File: src/rtl/mem_port_arbiter_pkg.sv
// Shared encodings for the fetch / load-store memory port arbiter.
// Holds the FSM states, grant sources, the fixed fetch mask and a counter sizing helper.
package mem_port_arbiter_pkg;

    typedef enum logic [1:0] {
        IDLE    = 2'd0,
        IF_BUSY = 2'd1,
        LS_BUSY = 2'd2
    } arb_state_t;

    typedef enum logic {
        SRC_IF = 1'b0,
        SRC_LS = 1'b1
    } grant_src_t;

    localparam logic [3:0] FETCH_MASK = 4'b1111;

    // Bits needed to count up to limit, never less than one.
    function automatic int unsigned ctr_width(input int unsigned limit);
        return (limit < 2) ? 1 : $clog2(limit + 1);
    endfunction

endpackage

File: src/rtl/mem_timeout_ctr.sv
// Access watchdog: counts stalled busy cycles and flags the cycle in which the
// TIMEOUT-th consecutive cycle without mem_valid is reached.
module mem_timeout_ctr
    import mem_port_arbiter_pkg::*;
#(
    parameter int unsigned TIMEOUT = 255
) (
    input  logic clk,
    input  logic rst,
    input  logic clr,
    input  logic en,
    output logic expired
);

    localparam int unsigned W = ctr_width(TIMEOUT);
    localparam logic [W-1:0] LAST = W'(TIMEOUT - 1);

    logic [W-1:0] count;

    always_ff @(posedge clk or negedge rst) begin
        if (!rst) begin
            count <= '0;
        end else if (clr) begin
            count <= '0;
        end else if (en) begin
            count <= count + W'(1);
        end
    end

    // The increment on this edge would make the count equal TIMEOUT.
    assign expired = en && (count == LAST);

endmodule

File: src/rtl/mem_port_arbiter.sv
// Arbitrates one memory port between instruction fetch and load/store, with
// alternating priority under contention and a watchdog that aborts silent accesses.
module mem_port_arbiter
    import mem_port_arbiter_pkg::*;
#(
    parameter int unsigned TIMEOUT = 255
) (
    input  logic        clk,
    input  logic        rst,
    input  logic        if_req,
    input  logic [31:0] if_addr,
    output logic [31:0] if_rdata,
    output logic        if_valid,
    input  logic        ls_req,
    input  logic        ls_we_re,
    input  logic [3:0]  ls_mask,
    input  logic [31:0] ls_addr,
    input  logic [31:0] ls_wdata,
    output logic [31:0] ls_rdata,
    output logic        ls_valid,
    output logic        mem_request,
    output logic        mem_we_re,
    output logic [3:0]  mem_mask,
    output logic [31:0] mem_address,
    output logic [31:0] mem_wdata,
    input  logic [31:0] mem_rdata,
    input  logic        mem_valid,
    output logic        stall,
    output logic        err,
    output logic        err_src
);

    arb_state_t  state;
    arb_state_t  next_state;
    grant_src_t  last_grant;
    logic [31:0] addr_q;
    logic [31:0] wdata_q;
    logic [3:0]  mask_q;
    logic        we_q;
    logic        grant_if;
    logic        grant_ls;
    logic        done;
    logic        timed_out;
    logic        busy;
    logic        expired;

    assign busy = (state != IDLE);

    mem_timeout_ctr #(.TIMEOUT(TIMEOUT)) u_timeout (
        .clk     (clk),
        .rst     (rst),
        .clr     (grant_if | grant_ls),
        .en      (busy & ~mem_valid),
        .expired (expired)
    );

    always_ff @(posedge clk or negedge rst) begin
        if (!rst) begin
            state <= IDLE;
        end else begin
            state <= next_state;
        end
    end

    // Under contention LS wins unless it was the last one served.
    always_comb begin
        next_state = state;
        grant_if   = 1'b0;
        grant_ls   = 1'b0;
        done       = 1'b0;
        timed_out  = 1'b0;
        case (state)
            IDLE: begin
                if (ls_req && (!if_req || last_grant == SRC_IF)) begin
                    grant_ls   = 1'b1;
                    next_state = LS_BUSY;
                end else if (if_req) begin
                    grant_if   = 1'b1;
                    next_state = IF_BUSY;
                end
            end
            IF_BUSY, LS_BUSY: begin
                if (mem_valid) begin
                    done       = 1'b1;
                    next_state = IDLE;
                end else if (expired) begin
                    timed_out  = 1'b1;
                    next_state = IDLE;
                end
            end
            default: next_state = IDLE;
        endcase
    end

    always_ff @(posedge clk or negedge rst) begin
        if (!rst) begin
            last_grant <= SRC_IF;
            addr_q     <= '0;
            we_q       <= 1'b0;
            mask_q     <= '0;
            wdata_q    <= '0;
        end else if (grant_if) begin
            last_grant <= SRC_IF;
            addr_q     <= if_addr;
            we_q       <= 1'b0;
            mask_q     <= FETCH_MASK;
            wdata_q    <= '0;
        end else if (grant_ls) begin
            last_grant <= SRC_LS;
            addr_q     <= ls_addr;
            we_q       <= ls_we_re;
            mask_q     <= ls_mask;
            wdata_q    <= ls_wdata;
        end
    end

    // Writes also return mem_rdata and pulse ls_valid so the core sees one completion path.
    always_ff @(posedge clk or negedge rst) begin
        if (!rst) begin
            if_rdata <= '0;
            ls_rdata <= '0;
            if_valid <= 1'b0;
            ls_valid <= 1'b0;
            err      <= 1'b0;
            err_src  <= 1'b0;
        end else begin
            if_valid <= 1'b0;
            ls_valid <= 1'b0;
            err      <= timed_out;
            if (done && state == IF_BUSY) begin
                if_rdata <= mem_rdata;
                if_valid <= 1'b1;
            end
            if (done && state == LS_BUSY) begin
                ls_rdata <= mem_rdata;
                ls_valid <= 1'b1;
            end
            if (timed_out) begin
                err_src <= (state == LS_BUSY);
            end
        end
    end

    assign mem_request = busy;
    assign mem_address = addr_q;
    assign mem_we_re   = we_q;
    assign mem_mask    = mask_q;
    assign mem_wdata   = wdata_q;
    assign stall       = (if_req & ~if_valid) | (ls_req & ~ls_valid);

endmodule
File: config.mk
export PLATFORM = ihp-sg13g2
export DESIGN_NAME = mem_port_arbiter
export DESIGN_NICKNAME = d
export VERILOG_FILES = /design/src/rtl/mem_port_arbiter_pkg.sv /design/src/rtl/mem_timeout_ctr.sv /design/src/rtl/mem_port_arbiter.sv
export SDC_FILE = /design/constraint.sdc
export NUM_CORES = 1
export LEC_CHECK = 0
export ABC_AREA = 1
export CAP_MARGIN = 40
export CORE_ASPECT_RATIO = 1.1
export CORE_MARGIN = 24
export CORE_UTILIZATION = 50
export DETAILED_ROUTE_END_ITERATION = 8
export DONT_BUFFER_PORTS = 1
export PLACE_DENSITY_LB_ADDON = 0.05
export SLEW_MARGIN = 20
export SYNTH_ARGS = -nofsm -noshare
export SYNTH_HDL_FRONTEND = slang
export SYNTH_SLANG_ARGS = --single-unit
File: constraint.sdc
create_clock -name clk -period 1 [get_ports clk]
set_input_delay 0.1 -clock clk [delete_from_list [all_inputs] [get_ports clk]]
set_output_delay 0.1 -clock clk [all_outputs]
set_load 0.05 [all_outputs]
; Word-level counts from Yosys, hierarchy flattened
; Index checks and enable logic that the tools add are counted.
[op_classes]
n_eq_ne = 5
bitwise_logic = 9
n_reduce_logical = 12
n_mux = 29
addsub = 1
[ops]
columns = op, count
row1 = $mux W32, 4
row2 = $mux W1, 16
row3 = $mux W8, 2
row4 = $add A8 B1 Y8 const B, 1
row5 = $eq A8 B8 Y1 const B, 1
row6 = $mux W2, 4
row7 = $mux W4, 2
row8 = $ne A3 B3 Y1 const B, 2
row9 = $reduce_bool A2 Y1, 3
row10 = $logic_and A1 B1 Y1, 4
row11 = $not A1 Y1, 4
row12 = $pmux W2 S2, 1
row13 = $and A1 B1 Y1, 3
row14 = $eq A2 B1 Y1 const B, 1
row15 = $eq A2 B2 Y1 const B, 1
row16 = $logic_not A2 Y1, 1
row17 = $or A1 B1 Y1, 2
row18 = $reduce_and A2 Y1, 1
row19 = $reduce_or A2 Y1, 1
row20 = $logic_not A1 Y1, 1
row21 = $logic_or A1 B1 Y1, 1
[totals]
word_cells = 69
output_inout_bits = 139
ff_bits = 148
inputBits = 138

; Depth between registers and ports, before layout
; Gate-level depths: netlist (run 1).
[logic_depth]
word_depth = 7
depth_mapped = 9
depth_no_buf = 8

; By module
; Synthesis (run 1) repeated with hierarchy kept, for this count alone.
[unflattened]
cells_unflattened = 690
hier_area_um2 = 12067.6
[by_module_without_submodules]
columns = mod, area_each_um2, instances, seq_area_each_um2, cells_per_inst
row1 = mem_port_arbiter, 11332.7, 1, 6858.4, 639
row2 = mem_timeout_ctr, 734.8, 1, 391.9, 51

; Worst setup path before layout (run 1)
; OpenSTA, ideal clock, no wires.
[synth_path]
kind = register to register
startpoint = reg state[0]
endpoint = reg addr_q[23], in the netlist mem_address[23]
arrival_time_ps = 829
path_slack_ps = 52
setup_ps = 119
stages_incl_launch_ff = 8
path_cell_list = dfrbpq_1 -> nor2_2 -> inv_4 -> nor3_1 -> buf_4 -> buf_8 -> nand2_1 -> nand3_1
[synth_via]
elab_chain_cells = 3
word_cells_on_any_way = 5
[synth_rtl]
columns = element, line_no
row1 = start: declaration, mem_port_arbiter.sv:33  ; arb_state_t state;
row2 = start signal: assignment, mem_port_arbiter.sv:61  ; state <= next_state;
row3 = $logic_not A2 Y1 (*), mem_port_arbiter.sv:72  ; case (state)
row4 = $mux W1, mem_port_arbiter.sv:72
row5 = $mux W32 or $reduce_bool A2 Y1 (tied branches), -
row6 = end signal: assignment, mem_port_arbiter.sv:104  ; addr_q <= if_addr;
row7 = end signal: assignment, mem_port_arbiter.sv:110  ; addr_q <= ls_addr;
row8 = end: declaration, mem_port_arbiter.sv:36  ; logic [31:0] addr_q;
; Mark *: on every way between the ends. The rest lies on a longest branch, timed or not.
; A chain may end at the register's enable or synchronous reset.

; Worst setup path in the final report (run 1)
[layout_path]
startpoint = reg state[1]
endpoint = reg wdata_q[25], in the netlist mem_wdata[25]
[layout_via]
elab_chain_cells = 3
word_cells_on_any_way = 5
[layout_rtl]
columns = element, line_no
row1 = $logic_not A2 Y1 (*), mem_port_arbiter.sv:72
row2 = $mux W1, mem_port_arbiter.sv:72
row3 = $mux W32 or $reduce_bool A2 Y1 (tied branches), -
row4 = end signal: assignment, mem_port_arbiter.sv:113  ; wdata_q <= ls_wdata;
row5 = end: declaration, mem_port_arbiter.sv:37  ; logic [31:0] wdata_q;
; Marks and branches as above.

==> results of run 1 <==
-- sequential cells by signal, summed over array words and instances, names as in the netlist --
signal,flops
u_timeout.count,8
if_rdata,32
mem_wdata,32
err,1
last_grant,1
mem_mask,4
mem_address,32
ls_rdata,32
err_src,1
mem_we_re,1
if_valid,1
ls_valid,1
state,2
-- timing repair --
| item | CTS | global route |
|---|---|---|
| resized for setup | 11 | 34 |
| setup endpoints to repair | 34 | 120 |
| setup buffers | 3 | 15 |
| hold endpoints to repair | 249 | 70 |
| pin swaps | 1 | 6 |
-- area by class of cell --
cell class                      instances  share of cell area
Timing Repair Buffer                  360               0.262
Sequential cell                       148               0.429
Clock inverter                         12             0.00386
Clock buffer                           49              0.0889
Inverter                               87              0.0292
Multi-Input combinational cell        385               0.187
-- cells by family (layout without fill, tap and decap cells) --
kind of cell | Yosys count | in the layout | share of synthesized area
compound gates | 111 | 111 | 0.0902
xor+xnor | 1 | 1 | 0.00128
buf+inv | 120 | 508 | 0.0880
simple gates | 273 | 273 | 0.183
flops | 148 | 148 | 0.637
-- cells in the mapped netlist (3+ instances only) --
library cell     count
sg13g2_dfrbpq_1    148
sg13g2_nor2b_1       3
sg13g2_buf_2        12
sg13g2_nor3_1        6
sg13g2_nor2_1       45
sg13g2_nor2_2        3
sg13g2_a21oi_1      35
sg13g2_buf_4         8
sg13g2_a22oi_1       3
sg13g2_o21ai_1      70
sg13g2_inv_1        84
sg13g2_buf_8        12
sg13g2_nand3_1      35
sg13g2_nand2_1     178
-- worst register-to-register path: cells and delay by family, from the launching register on --
kind	cells	stage delay (ps)
flip-flops	1	180
buffers and inverters	5	400
AND/OR/NAND/NOR	1	110
AO/OA/AOI/OAI	2	170
-- final timing paths --
kind / from / end / cells after the start
min: rst / mem_address[14] / 0
max: state[1] / mem_wdata[25] / 8
min reg2reg: if_rdata[4] / if_rdata[4] / 2
min in group clk: ls_req / state[0] / 5
max in group asynchronous: rst / mem_address[30] / 0
max reg2reg: state[1] / mem_wdata[25] / 8
-- routing by layer --
metal | vias up | share of wire
Metal1 | 2947 | -
Metal3 | 134 | 0.43
Metal5 | - | 0
Metal4 | 0 | 0.034
Metal2 | 2730 | 0.54
-- power groups by stage --
stage	clock network [W]	logic [W]	registers [W]
final	0.00684	0.00995	0.0124
after global routing	0.00719	0.0106	0.0126
after detailed placement	0	0.00913	0.0124
after floorplan	0	0.00261	0.0163
after CTS	0.00690	0.00955	0.0124
after global placement	0	0.00901	0.0123
-- metrics by stage --
stage / setup TNS, ps / hold slack (ps)
floorplan: 0 / 197
CTS: -0.281 / -108
global placement: -18.2 / 205
detailed placement: -537 / 207
finish: 0 / -150
global route: -571 / -126
==> parameters.txt, run 1 <==
Parameter                              Value

Clocking
  CTS tree ... done
  H-tree levels ... 5
  Master cell of the clock root buffer ... sg13g2_buf_8
  Total clock buffers created by CTS ... 49
  Number of buffers on the longest clock path ... 3
  # hold bufs at CTS ... 136
  Total number of clock tree sinks ... 148
  Clk Latency, worst-skew pair ... 360 ps
  Clk slew on worst S/H paths ... 30 ps

Route
  Number of optimization iterations in the first detailed-route pass ... 5
  Number of vias per cell after detailed routing ... 5.58
  Count of routing violations after the opening detailed-route iteration ... 368
  Metal4 routed WL ... 1.04 mm
  Total Wirelength ... 30.3 mm
  Metal3 wire length ... 13.0 mm
  WL/cell ... 29.1 um
  Metal2 Wirelength ... 16.2 mm
  Via Count ... 5,811
  Remaining number of nets flagged by the antenna check after routing ... 0
  DRC violations left ... 0

Floorplan
  Placeable core region ... 22,200 sq um
  Die span in y ... 206 um
  I/O pin count ... 277
  Initial core utilization ... 0.512
  Total Die Area ... 39,600 sq um
  Number of well taps ... 0
  Die width ... 192 um
  Number of cell rows ... 41

Layout
  Filler cell count ... 867
  Register area ... 7250 sq um
  Most common cell after layout, fill and taps aside ... sg13g2_nand2_1
  Relative area change from synthesis to final layout ... 48.7%
  Final Non-Filler Cells ... 1,041
  Finished Cell Area ... 16,900 sq um
  Fraction of final layout cells sized beyond drive strength 1 ... 0.119
  Commonest cells after routing, fill and taps aside ... sg13g2_nand2_1 (174), sg13g2_buf_1 (172), sg13g2_dfrbpq_1 (146)
  NumNets Final ... 1,169
  Utilization of the core after routing ... 0.760
  Number of antenna cells inserted ... 0
  Combined area of the multi-input logic cells ... 3170 sq um

Timing
  Setup Skew ... 10.2 ps
  Max-slew violation count ... 0
  Total of endpoints with negative setup slack in the final report ... 0
  Final Hold Violating Endpoints ... 148
  Fmax ... 1.01 GHz
  Part of the cycle the worst path needs ... 0.987
  Unrepaired setup endpoints after global routing ... yes
  Worst Setup Slack, final ... 13.4 ps
  Worst Max-Slew Pin Slew ... 269 ps
  Min Clock Period, post-route ... 987 ps
  Hold Slack ... -150 ps
  Relative slew margins ... 0.893
  Pins over their fanout limit ... 1

Power
  Power density relative to cell area ... 1730 nW/um^2
  Net switching share of the total power ... 0.340
  Leak Pwr ... 508 nW
  Sw power ... 0.00993 W
  Portion of total power attributed to sequential cells ... 0.425
  Internal ... 0.0193 W
  Share of total power in combinational logic ... 0.341
  Clock share of power ... 0.234
  Power after layout ... 0.0292 W
  Maximum resistive drop on vdd ... 21.4 mV

Placed design
  Port buffer count ... 0
  Detailed Place HPWL ... 20.8 mm
  Setup Slack @ Placement ... -110 ps
  Gpl congestion ... 0.625
  Post-DP Area ... 12,800 sq um
  Number of instances in the placed design ... 826

Job
  # Max-Cap Violations ... 0

Yosys
  Netlist Area Pre-Place ... 11,400 sq um
  Library cell occupying the most area in the post-synthesis netlist ... sg13g2_dfrbpq_1
  Yosys warnings ... 1
  Distinct cells, synth ... 22
  Sequential share of the synthesized area ... 0.637
  Post-synth top flop ... sg13g2_dfrbpq_1
  Top cell type's share of synthesized area ... 0.637
  Number of instances in the synthesized netlist ... 653
  Ranking of synthesized cells by area ... sg13g2_dfrbpq_1 (64%), sg13g2_nand2_1 (11%), sg13g2_o21ai_1 (5.6%)
  Syn_area_per_cell ... 17.4 sq um
  Nets in the synthesized netlist ... 791
  Number of register bits inferred by synthesis ... 148

Setup path
  Setup slack on the worst flop-to-flop path ... 10 ps
  Number of buffer and inverter stages on the critical path ... 5
  Kind of cell adding the most delay to the critical path ... buffers and inverters
  Type of the worst setup path ... flop to flop
  Cells along the critical path ... nor2_2 -> inv_4 -> buf_2 -> a21oi_2 -> buf_8 -> buf_8 -> buf_8 -> o21ai_1
  Worst EP required ... 1240 ps
  CP arrival ... 1230 ps
  CP max-delay cell ... sg13g2_dfrbpq_2
  Max Fanout on Critical Path ... 8
  Most repeated library cell on the critical path ... sg13g2_buf_8
  Crit end category ... flop
  Stage delay of the slowest cell on the critical path ... 180 ps
  CP startpoint kind ... flop

Global route
  Metal3 usage ... 0.152
  Metal2 Usage GRT ... 0.254
  GRT Resource Usage Total ... 0.0995
  Initial antenna violation count ... 0
  First-pass GRT wire length ... 43.9 mm
  GRT Residual Overflow ... 0
  Largest net degree at the start of global routing ... 149
  Gr busiest metal ... Metal2
  Metal4 GRT Util ... 0.00329
  Number of global-route vias before repair ... 5,903

Status
  Violated checks ... negative hold slack, max-fanout violations
  Result of the run ... complete, but fails checks

Hold path
  Hold Crit Class ... input pin to async pin
No activity file was read; power rests on OpenSTA's default activity.
==> run 2: changes to the inputs <==
- ABC_AREA: 1 -> unset
- SLEW_MARGIN: 20 -> unset
- TNS_END_PERCENT: unset -> 100
==> run 2 against run 1 <==
The run ends with negative hold slack, max-fanout violations, negative setup slack unresolved. Final area decreased by 2.0%. Global-route usage increased by 0.25 points. Highest routed layer is now Metal5. Critical path depth fell by 2. Worst hold slack better by 21 ps. Clock power is essentially flat. Count of clock-buffer cells in the layout did not move. Worst setup slack got worse by 54 ps. Routed wire length is 5.4% higher. Utilization rose by 0.89 points. Largest cell class unchanged. Power up 6.5%.
==> parameters.txt, run 2 <==
Parameter                              Value

Hold path
  Hold Crit Class ... input pin to async pin (unchanged)

Setup path
  Worst EP required ... 1230 ps (was 1240 ps)
  Type of the worst setup path ... flop to flop (unchanged)
  Max Fanout on Critical Path ... 5 (was 8)
  Stage delay of the slowest cell on the critical path ... 190 ps (was 180 ps)
  CP startpoint kind ... flop (unchanged)
  CP max-delay cell ... sg13g2_and3_2 (was sg13g2_dfrbpq_2)
  Cells along the critical path ... nor2_2 -> and3_2 -> buf_8 -> buf_1 -> a22oi_1 -> o21ai_1 (was nor2_2 -> inv_4 -> buf_2 -> a21oi_2 -> buf_8 -> buf_8 -> buf_8 -> o21ai_1)
  Crit end category ... flop (unchanged)
  Kind of cell adding the most delay to the critical path ... simple AND/OR/NAND/NOR gates (was buffers and inverters)
  CP arrival ... 1270 ps (was 1230 ps)
  Number of buffer and inverter stages on the critical path ... 2 (was 5)

Yosys
  Syn_area_per_cell ... 23.2 sq um (was 17.4 sq um)
  Leading cell type by number of instances after synthesis ... sg13g2_dfrbpq_1 (was sg13g2_nand2_1)
  Netlist Area Pre-Place ... 11,200 sq um (was 11,400 sq um)
  Yosys warnings ... 1 (unchanged)
  Top cell type's share of synthesized area ... 0.647 (was 0.637)
  Number of instances in the synthesized netlist ... 484 (was 653)
  Most numerous cell types in the synthesized netlist ... sg13g2_dfrbpq_1 (148), sg13g2_inv_1 (75), sg13g2_a22oi_1 (66) (was sg13g2_nand2_1 (178), sg13g2_dfrbpq_1 (148), sg13g2_inv_1 (84))
  Sequential share of the synthesized area ... 0.647 (was 0.637)
  Library cell occupying the most area in the post-synthesis netlist ... sg13g2_dfrbpq_1 (unchanged)
  Ranking of synthesized cells by area ... sg13g2_dfrbpq_1 (65%), sg13g2_mux2_1 (10%), sg13g2_a22oi_1 (6.4%) (was sg13g2_dfrbpq_1 (64%), sg13g2_nand2_1 (11%), sg13g2_o21ai_1 (5.6%))
  Distinct cells, synth ... 31 (was 22)
  Number of register bits inferred by synthesis ... 148 (unchanged)
  Nets in the synthesized netlist ... 622 (was 791)
  Post-synth top flop ... sg13g2_dfrbpq_1 (unchanged)

Layout
  Most common cell after layout, fill and taps aside ... sg13g2_buf_1 (was sg13g2_nand2_1)
  Number of antenna cells inserted ... 0 (unchanged)
  Fraction of final layout cells sized beyond drive strength 1 ... 0.137 (was 0.119)
  Relative area change from synthesis to final layout ... 47.9% (was 48.7%)
  Utilization of the core after routing ... 0.769 (was 0.760)
  NumNets Final ... 990 (was 1,169)
  Commonest cells after routing, fill and taps aside ... sg13g2_buf_1 (157), sg13g2_dfrbpq_1 (147), sg13g2_dlygate4sd3_1 (138) (was sg13g2_nand2_1 (174), sg13g2_buf_1 (172), sg13g2_dfrbpq_1 (146))

Route
  Metal3 wire length ... 13.6 mm (was 13.0 mm)
  Remaining number of nets flagged by the antenna check after routing ... 0 (unchanged)
  Total Wirelength ... 31.9 mm (was 30.3 mm)
  Metal2 Wirelength ... 16.8 mm (was 16.2 mm)
  Number of vias per cell after detailed routing ... 6.20 (was 5.58)
  Count of routing violations after the opening detailed-route iteration ... 365 (was 368)
  WL/cell ... 37.0 um (was 29.1 um)
  Via Count ... 5,341 (was 5,811)
  DRC violations left ... 0 (unchanged)
  Metal4 routed WL ... 1.45 mm (was 1.04 mm)
  Number of optimization iterations in the first detailed-route pass ... 4 (was 5)

Power
  Leak Pwr ... 499 nW (was 508 nW)
  Power after layout ... 0.0311 W (was 0.0292 W)
  Power density relative to cell area ... 1870 nW/um^2 (was 1730 nW/um^2)
  Maximum resistive drop on vdd ... 28.6 mV (was 21.4 mV)

Global route
  Number of global-route vias before repair ... 5,489 (was 5,903)
  Initial antenna violation count ... 0 (unchanged)
  GRT Residual Overflow ... 0 (unchanged)
  Largest net degree at the start of global routing ... 149 (unchanged)
  GRT Resource Usage Total ... 0.102 (was 0.0995)
  First-pass GRT wire length ... 44.1 mm (was 43.9 mm)

Timing
  Total of endpoints with negative setup slack in the final report ... 9 (was 0)
  Worst Max-Slew Pin Slew ... 820 ps (was 269 ps)
  Hold Slack ... -129 ps (was -150 ps)
  Max-slew violation count ... 0 (unchanged)
  Setup Skew ... 6.26 ps (was 10.2 ps)
  Min Clock Period, post-route ... 1040 ps (was 987 ps)
  Relative slew margins ... 0.673 (was 0.893)
  Unrepaired setup endpoints after global routing ... yes (unchanged)
  Post-route setup TNS ... -134 ps (was 0 ps)
  Fmax ... 0.961 GHz (was 1.01 GHz)
  Pins over their fanout limit ... 2 (was 1)
  Worst Setup Slack, final ... -40.9 ps (was 13.4 ps)
  Part of the cycle the worst path needs ... 1.04 (was 0.987)
  Final Hold Violating Endpoints ... 117 (was 148)

Status
  Result of the run ... complete, but fails checks (unchanged)
  Violated checks ... negative hold slack, max-fanout violations, negative setup slack (was negative hold slack, max-fanout violations)

Clocking
  Master cell of the clock root buffer ... sg13g2_buf_8 (unchanged)
  H-tree levels ... 5 (unchanged)
  Total clock buffers created by CTS ... 49 (unchanged)
  Number of buffers on the longest clock path ... 3 (unchanged)
  Total number of clock tree sinks ... 148 (unchanged)
  CTS tree ... done (unchanged)
  Clk Latency, worst-skew pair ... 360 ps (about the same)
  Clk slew on worst S/H paths ... 30 ps (about the same)

Job
  # Max-Cap Violations ... 0 (unchanged)

Floorplan
  I/O pin count ... 277 (unchanged)
  Total Die Area ... 39,100 sq um (was 39,600 sq um)
  Number of cell rows ... 40 (was 41)
  Placeable core region ... 21,600 sq um (was 22,200 sq um)
  Number of well taps ... 0 (unchanged)
  Die span in y ... 205 um (was 206 um)
  Initial core utilization ... 0.520 (was 0.512)
  Die width ... 191 um (was 192 um)

Placed design
  Gpl congestion ... 0.648 (was 0.625)
  Detailed Place HPWL ... 20.4 mm (was 20.8 mm)
  Port buffer count ... 0 (unchanged)
[run 2: metrics by stage]
stage	hold WS [ps]	instance area (sq um)	cells	setup slack, ps
final	-129	16600	862	-40.9
after global routing	-32.9	16600	862	-89.9
after CTS	-112	16200	852	-5.89
after detailed placement	211	12200	650	-180
after global placement	209	12200	648	-44.7
after floorplan	195	11200	484	78.9
[run 2: report_power, final]
part	internal (W)	total, W	switching, W
clock network	0.00477	0.00686	0.00209
logic	0.00390	0.0114	0.00753
registers	0.0118	0.0128	0.000975
[run 2: area by class of cell]
| class | instances | area (sq um) |
|---|---|---|
| Sequential cell | 148 | 7250 |
| Multi-Input combinational cell | 230 | 2880 |
| Timing Repair Buffer | 347 | 4460 |
| Inverter | 76 | 421 |
| Clock buffer | 49 | 1500 |
| Fill cell | 762 | 4970 |
| Clock inverter | 12 | 65.3 |
[run 2: path summary, 6_finish.rpt]
path	start	to	slack, ps	cells after the start
setup / recovery	state[0]	mem_address[29]	-40	6
hold / removal	rst	if_rdata[14]	-130	0
setup reg to reg	state[0]	mem_address[29]	-40	6
hold reg to reg	mem_mask[1]	mem_mask[1]	290	2
max in group asynchronous	rst	ls_rdata[0]	0	1
min in group clk	mem_valid	u_timeout.count[3]	20	4
[run 2: timing repair]
action	CTS	global route
endpoints found under the hold margin	256	36
hold buffers	135	3
pin swaps	7	51
resized for setup	34	30
cloned	0	0
endpoints found under the setup margin	115	121
setup buffers	6	9
[run 2: logic make-up (layout without fill, tap and decap cells)]
logic type,Yosys count,in the layout,share of synthesized area
mux,64,64,0.104
compound gates,113,113,0.104
simple gates,48,48,0.0401
buf+inv,106,484,0.0995
xor+xnor,5,5,0.00647
flops,148,148,0.647
[run 2: per-layer routing]
metal / share of wire / track usage
Metal3: 0.43 / 0.157
Metal4: 0.046 / 0.00693
Metal2: 0.53 / 0.256
Metal5: 0.0018 / 0
==> run 3: changes to the inputs <==
- BUFFER_PORTS_ARGS: unset -> -buffer_cell sg13g2_buf_1
- CORE_ASPECT_RATIO: 1.1 -> unset
- CORE_UTILIZATION: 50 -> 49
- DONT_BUFFER_PORTS: 1 -> unset
==> run 3 against run 2 <==
The run ends with max-fanout violations unresolved. Worst setup slack improved by 58 ps. Flip-flop and latch count unchanged. Clock power is 0.7% lower. Final area rose by 6.6%. Via count is 7.2% higher. Worst hold slack better by 180 ps. Power down 0.90%. Routed wire length grew 0.72%. First-iteration DRC count rose by 2.5%. Critical path type unchanged. Largest cell class unchanged.
==> parameters.txt, run 3 (same netlist as run 2, synthesis figures left out) <==
Parameter                              Value

Power
  Sw power ... 0.0104 W (was 0.0106 W)
  Share of total power in combinational logic ... 0.364 (was 0.367)
  Portion of total power attributed to sequential cells ... 0.415 (was 0.412)
  Leak Pwr ... 487 nW (was 499 nW)
  Net switching share of the total power ... 0.338 (was 0.341)
  Power density relative to cell area ... 1740 nW/um^2 (was 1870 nW/um^2)
  Clock share of power ... 0.221 (about the same)
  Maximum resistive drop on vdd ... 18.4 mV (was 28.6 mV)
  Internal ... 0.0204 W (was 0.0205 W)

Layout
  Relative area change from synthesis to final layout ... 57.6% (was 47.9%)
  Commonest cells after routing, fill and taps aside ... sg13g2_buf_1 (313), sg13g2_dfrbpq_1 (145), sg13g2_dlygate4sd3_1 (133) (was sg13g2_buf_1 (157), sg13g2_dfrbpq_1 (147), sg13g2_dlygate4sd3_1 (138))
  Combined area of the multi-input logic cells ... 2870 sq um (was 2880 sq um)
  Utilization of the core after routing ... 0.793 (was 0.769)
  Number of antenna cells inserted ... 0 (unchanged)
  Most common cell after layout, fill and taps aside ... sg13g2_buf_1 (unchanged)
  Final Non-Filler Cells ... 1,024 (was 862)
  Filler cell count ... 773 (was 762)
  NumNets Final ... 1,152 (was 990)
  Register area ... 7260 sq um (was 7250 sq um)
  Fraction of final layout cells sized beyond drive strength 1 ... 0.126 (was 0.137)

Route
  DRC violations left ... 0 (unchanged)
  WL/cell ... 31.4 um (was 37.0 um)
  Remaining number of nets flagged by the antenna check after routing ... 0 (unchanged)
  Count of routing violations after the opening detailed-route iteration ... 374 (was 365)
  Number of optimization iterations in the first detailed-route pass ... 4 (unchanged)
  Number of vias per cell after detailed routing ... 5.59 (was 6.20)
  Via Count ... 5,726 (was 5,341)
  Total Wirelength ... 32.2 mm (was 31.9 mm)

Hold path
  Hold Crit Class ... input pin to flop (was input pin to async pin)

Placed design
  Port buffer count ... 276 (was 0)
  Detailed Place HPWL ... 22.4 mm (was 20.4 mm)
  Number of instances in the placed design ... 821 (was 650)
  Gpl congestion ... 0.615 (was 0.648)

Timing
  Unrepaired setup endpoints after global routing ... yes (unchanged)
  Fmax ... 1.02 GHz (was 0.961 GHz)
  Hold Slack ... 50.8 ps (was -129 ps)
  Total of endpoints with negative setup slack in the final report ... 0 (was 9)
  Relative slew margins ... 0.892 (was 0.673)
  Post-route setup TNS ... 0 ps (was -134 ps)
  Worst Max-Slew Pin Slew ... 270 ps (was 820 ps)
  Pins over their fanout limit ... 1 (was 2)
  Min Clock Period, post-route ... 983 ps (was 1040 ps)
  Part of the cycle the worst path needs ... 0.983 (was 1.04)
  Max-slew violation count ... 0 (unchanged)
  Setup Skew ... 4.38 ps (was 6.26 ps)
  Final Hold Violating Endpoints ... 0 (was 117)

Floorplan
  Total Die Area ... 39,700 sq um (was 39,100 sq um)
  I/O pin count ... 277 (unchanged)
  Initial core utilization ... 0.503 (was 0.520)
  Die span in y ... 199 um (was 205 um)
  Die width ... 199 um (was 191 um)
  Number of well taps ... 0 (unchanged)
  Placeable core region ... 22,300 sq um (was 21,600 sq um)
  Number of cell rows ... 39 (was 40)

Global route
  Initial antenna violation count ... 0 (unchanged)
  GRT Resource Usage Total ... 0.106 (was 0.102)
  GRT Residual Overflow ... 0 (unchanged)
  Number of global-route vias before repair ... 6,046 (was 5,489)
  First-pass GRT wire length ... 46.6 mm (was 44.1 mm)
  Largest net degree at the start of global routing ... 17 (was 149)

Clocking
  H-tree levels ... 5 (unchanged)
  Total number of clock tree sinks ... 148 (unchanged)
  Total clock buffers created by CTS ... 49 (unchanged)
  CTS tree ... done (unchanged)
  Number of buffers on the longest clock path ... 3 (unchanged)
  Clk Latency, worst-skew pair ... 370 ps (was 360 ps)
  Clk slew on worst S/H paths ... 30 ps (about the same)
  Master cell of the clock root buffer ... sg13g2_buf_8 (unchanged)

Status
  Violated checks ... max-fanout violations (was negative hold slack, max-fanout violations, negative setup slack)
  Result of the run ... complete, but fails checks (unchanged)

Setup path
  Max Fanout on Critical Path ... 8 (was 5)
  Type of the worst setup path ... flop to flop (unchanged)
  CP arrival ... 1230 ps (was 1270 ps)
  Crit end category ... flop (unchanged)
  Worst EP required ... 1240 ps (was 1230 ps)
  CP startpoint kind ... flop (unchanged)

Job
  # Max-Cap Violations ... 0 (unchanged)
run 3: cell types whose count changed in the layout (fill, tap and decap cells not counted), sizes merged:
| cell | change |
|---|---|
| buf | +167 |
| dlygate4sd3 | -5 |
run 3: worst paths after layout:
kind / startpoint / cells after the start / slack [ps] / endpoint
setup / recovery: state[0] / 7 / 20 / mem_wdata[14]
hold / removal: if_req / 3 / 50 / mem_mask[3]
setup reg to reg: state[0] / 7 / 20 / mem_wdata[14]
hold reg to reg: mem_mask[2] / 2 / 290 / mem_mask[2]
max in group asynchronous: rst / 4 / 480 / mem_wdata[26]
min in group asynchronous: rst / 2 / 70 / ls_rdata[1]
run 3: stage by stage:
step,setup WS (ps),power (W),instance area (sq um)
4_1_cts,-16.1,0.0304,17400
5_1_grt,-44.8,0.0320,17700
2_1_floorplan,78.9,0.0203,11200
6_report,17.2,0.0308,17700
3_5_place_dp,-23.4,0.0231,13600
3_3_place_gp,21.3,0.0229,13600
run 3: layout make-up:
cell class | count | share of cell area
Inverter | 76 | 0.0237
Multi-Input combinational cell | 230 | 0.163
Clock buffer | 49 | 0.0851
Sequential cell | 148 | 0.411
Clock inverter | 12 | 0.00370
Timing Repair Buffer | 509 | 0.314
run 3: timing repair:
action | in CTS | in global routing
hold buffers | 133 | 0
resized for setup | 10 | 36
setup buffers | 2 | 9
endpoints found under the hold margin | 133 | 0
pin swaps | 6 | 16
setup endpoints to repair | 17 | 117
run 3: critical path: stages, from the launching register on:
cell and delay [ps]:
sg13g2_dfrbpq_2 180, sg13g2_nor2_2 90, sg13g2_buf_1 110, sg13g2_o21ai_1 80
sg13g2_buf_8 100, sg13g2_buf_2 130, sg13g2_a22oi_1 110, sg13g2_inv_1 50
run 3: power groups by stage:
stage / sequential (W) / clock, W / combinational, W
finish: 0.0128 / 0.00681 / 0.0112
global route: 0.0130 / 0.00714 / 0.0118
CTS: 0.0128 / 0.00687 / 0.0108
detailed placement: 0.0128 / 0 / 0.0103
global placement: 0.0127 / 0 / 0.0102
floorplan: 0.0169 / 0 / 0.00339
run 3: per-layer routing:
layer / GRT usage / vias to the layer above / routed length [um]
Metal1: - / 2861 / -
Metal2: 0.267 / 2678 / 17400
Metal3: 0.158 / 187 / 13300
Metal4: 0.0103 / 0 / 1470
Metal5: 0 / - / 0
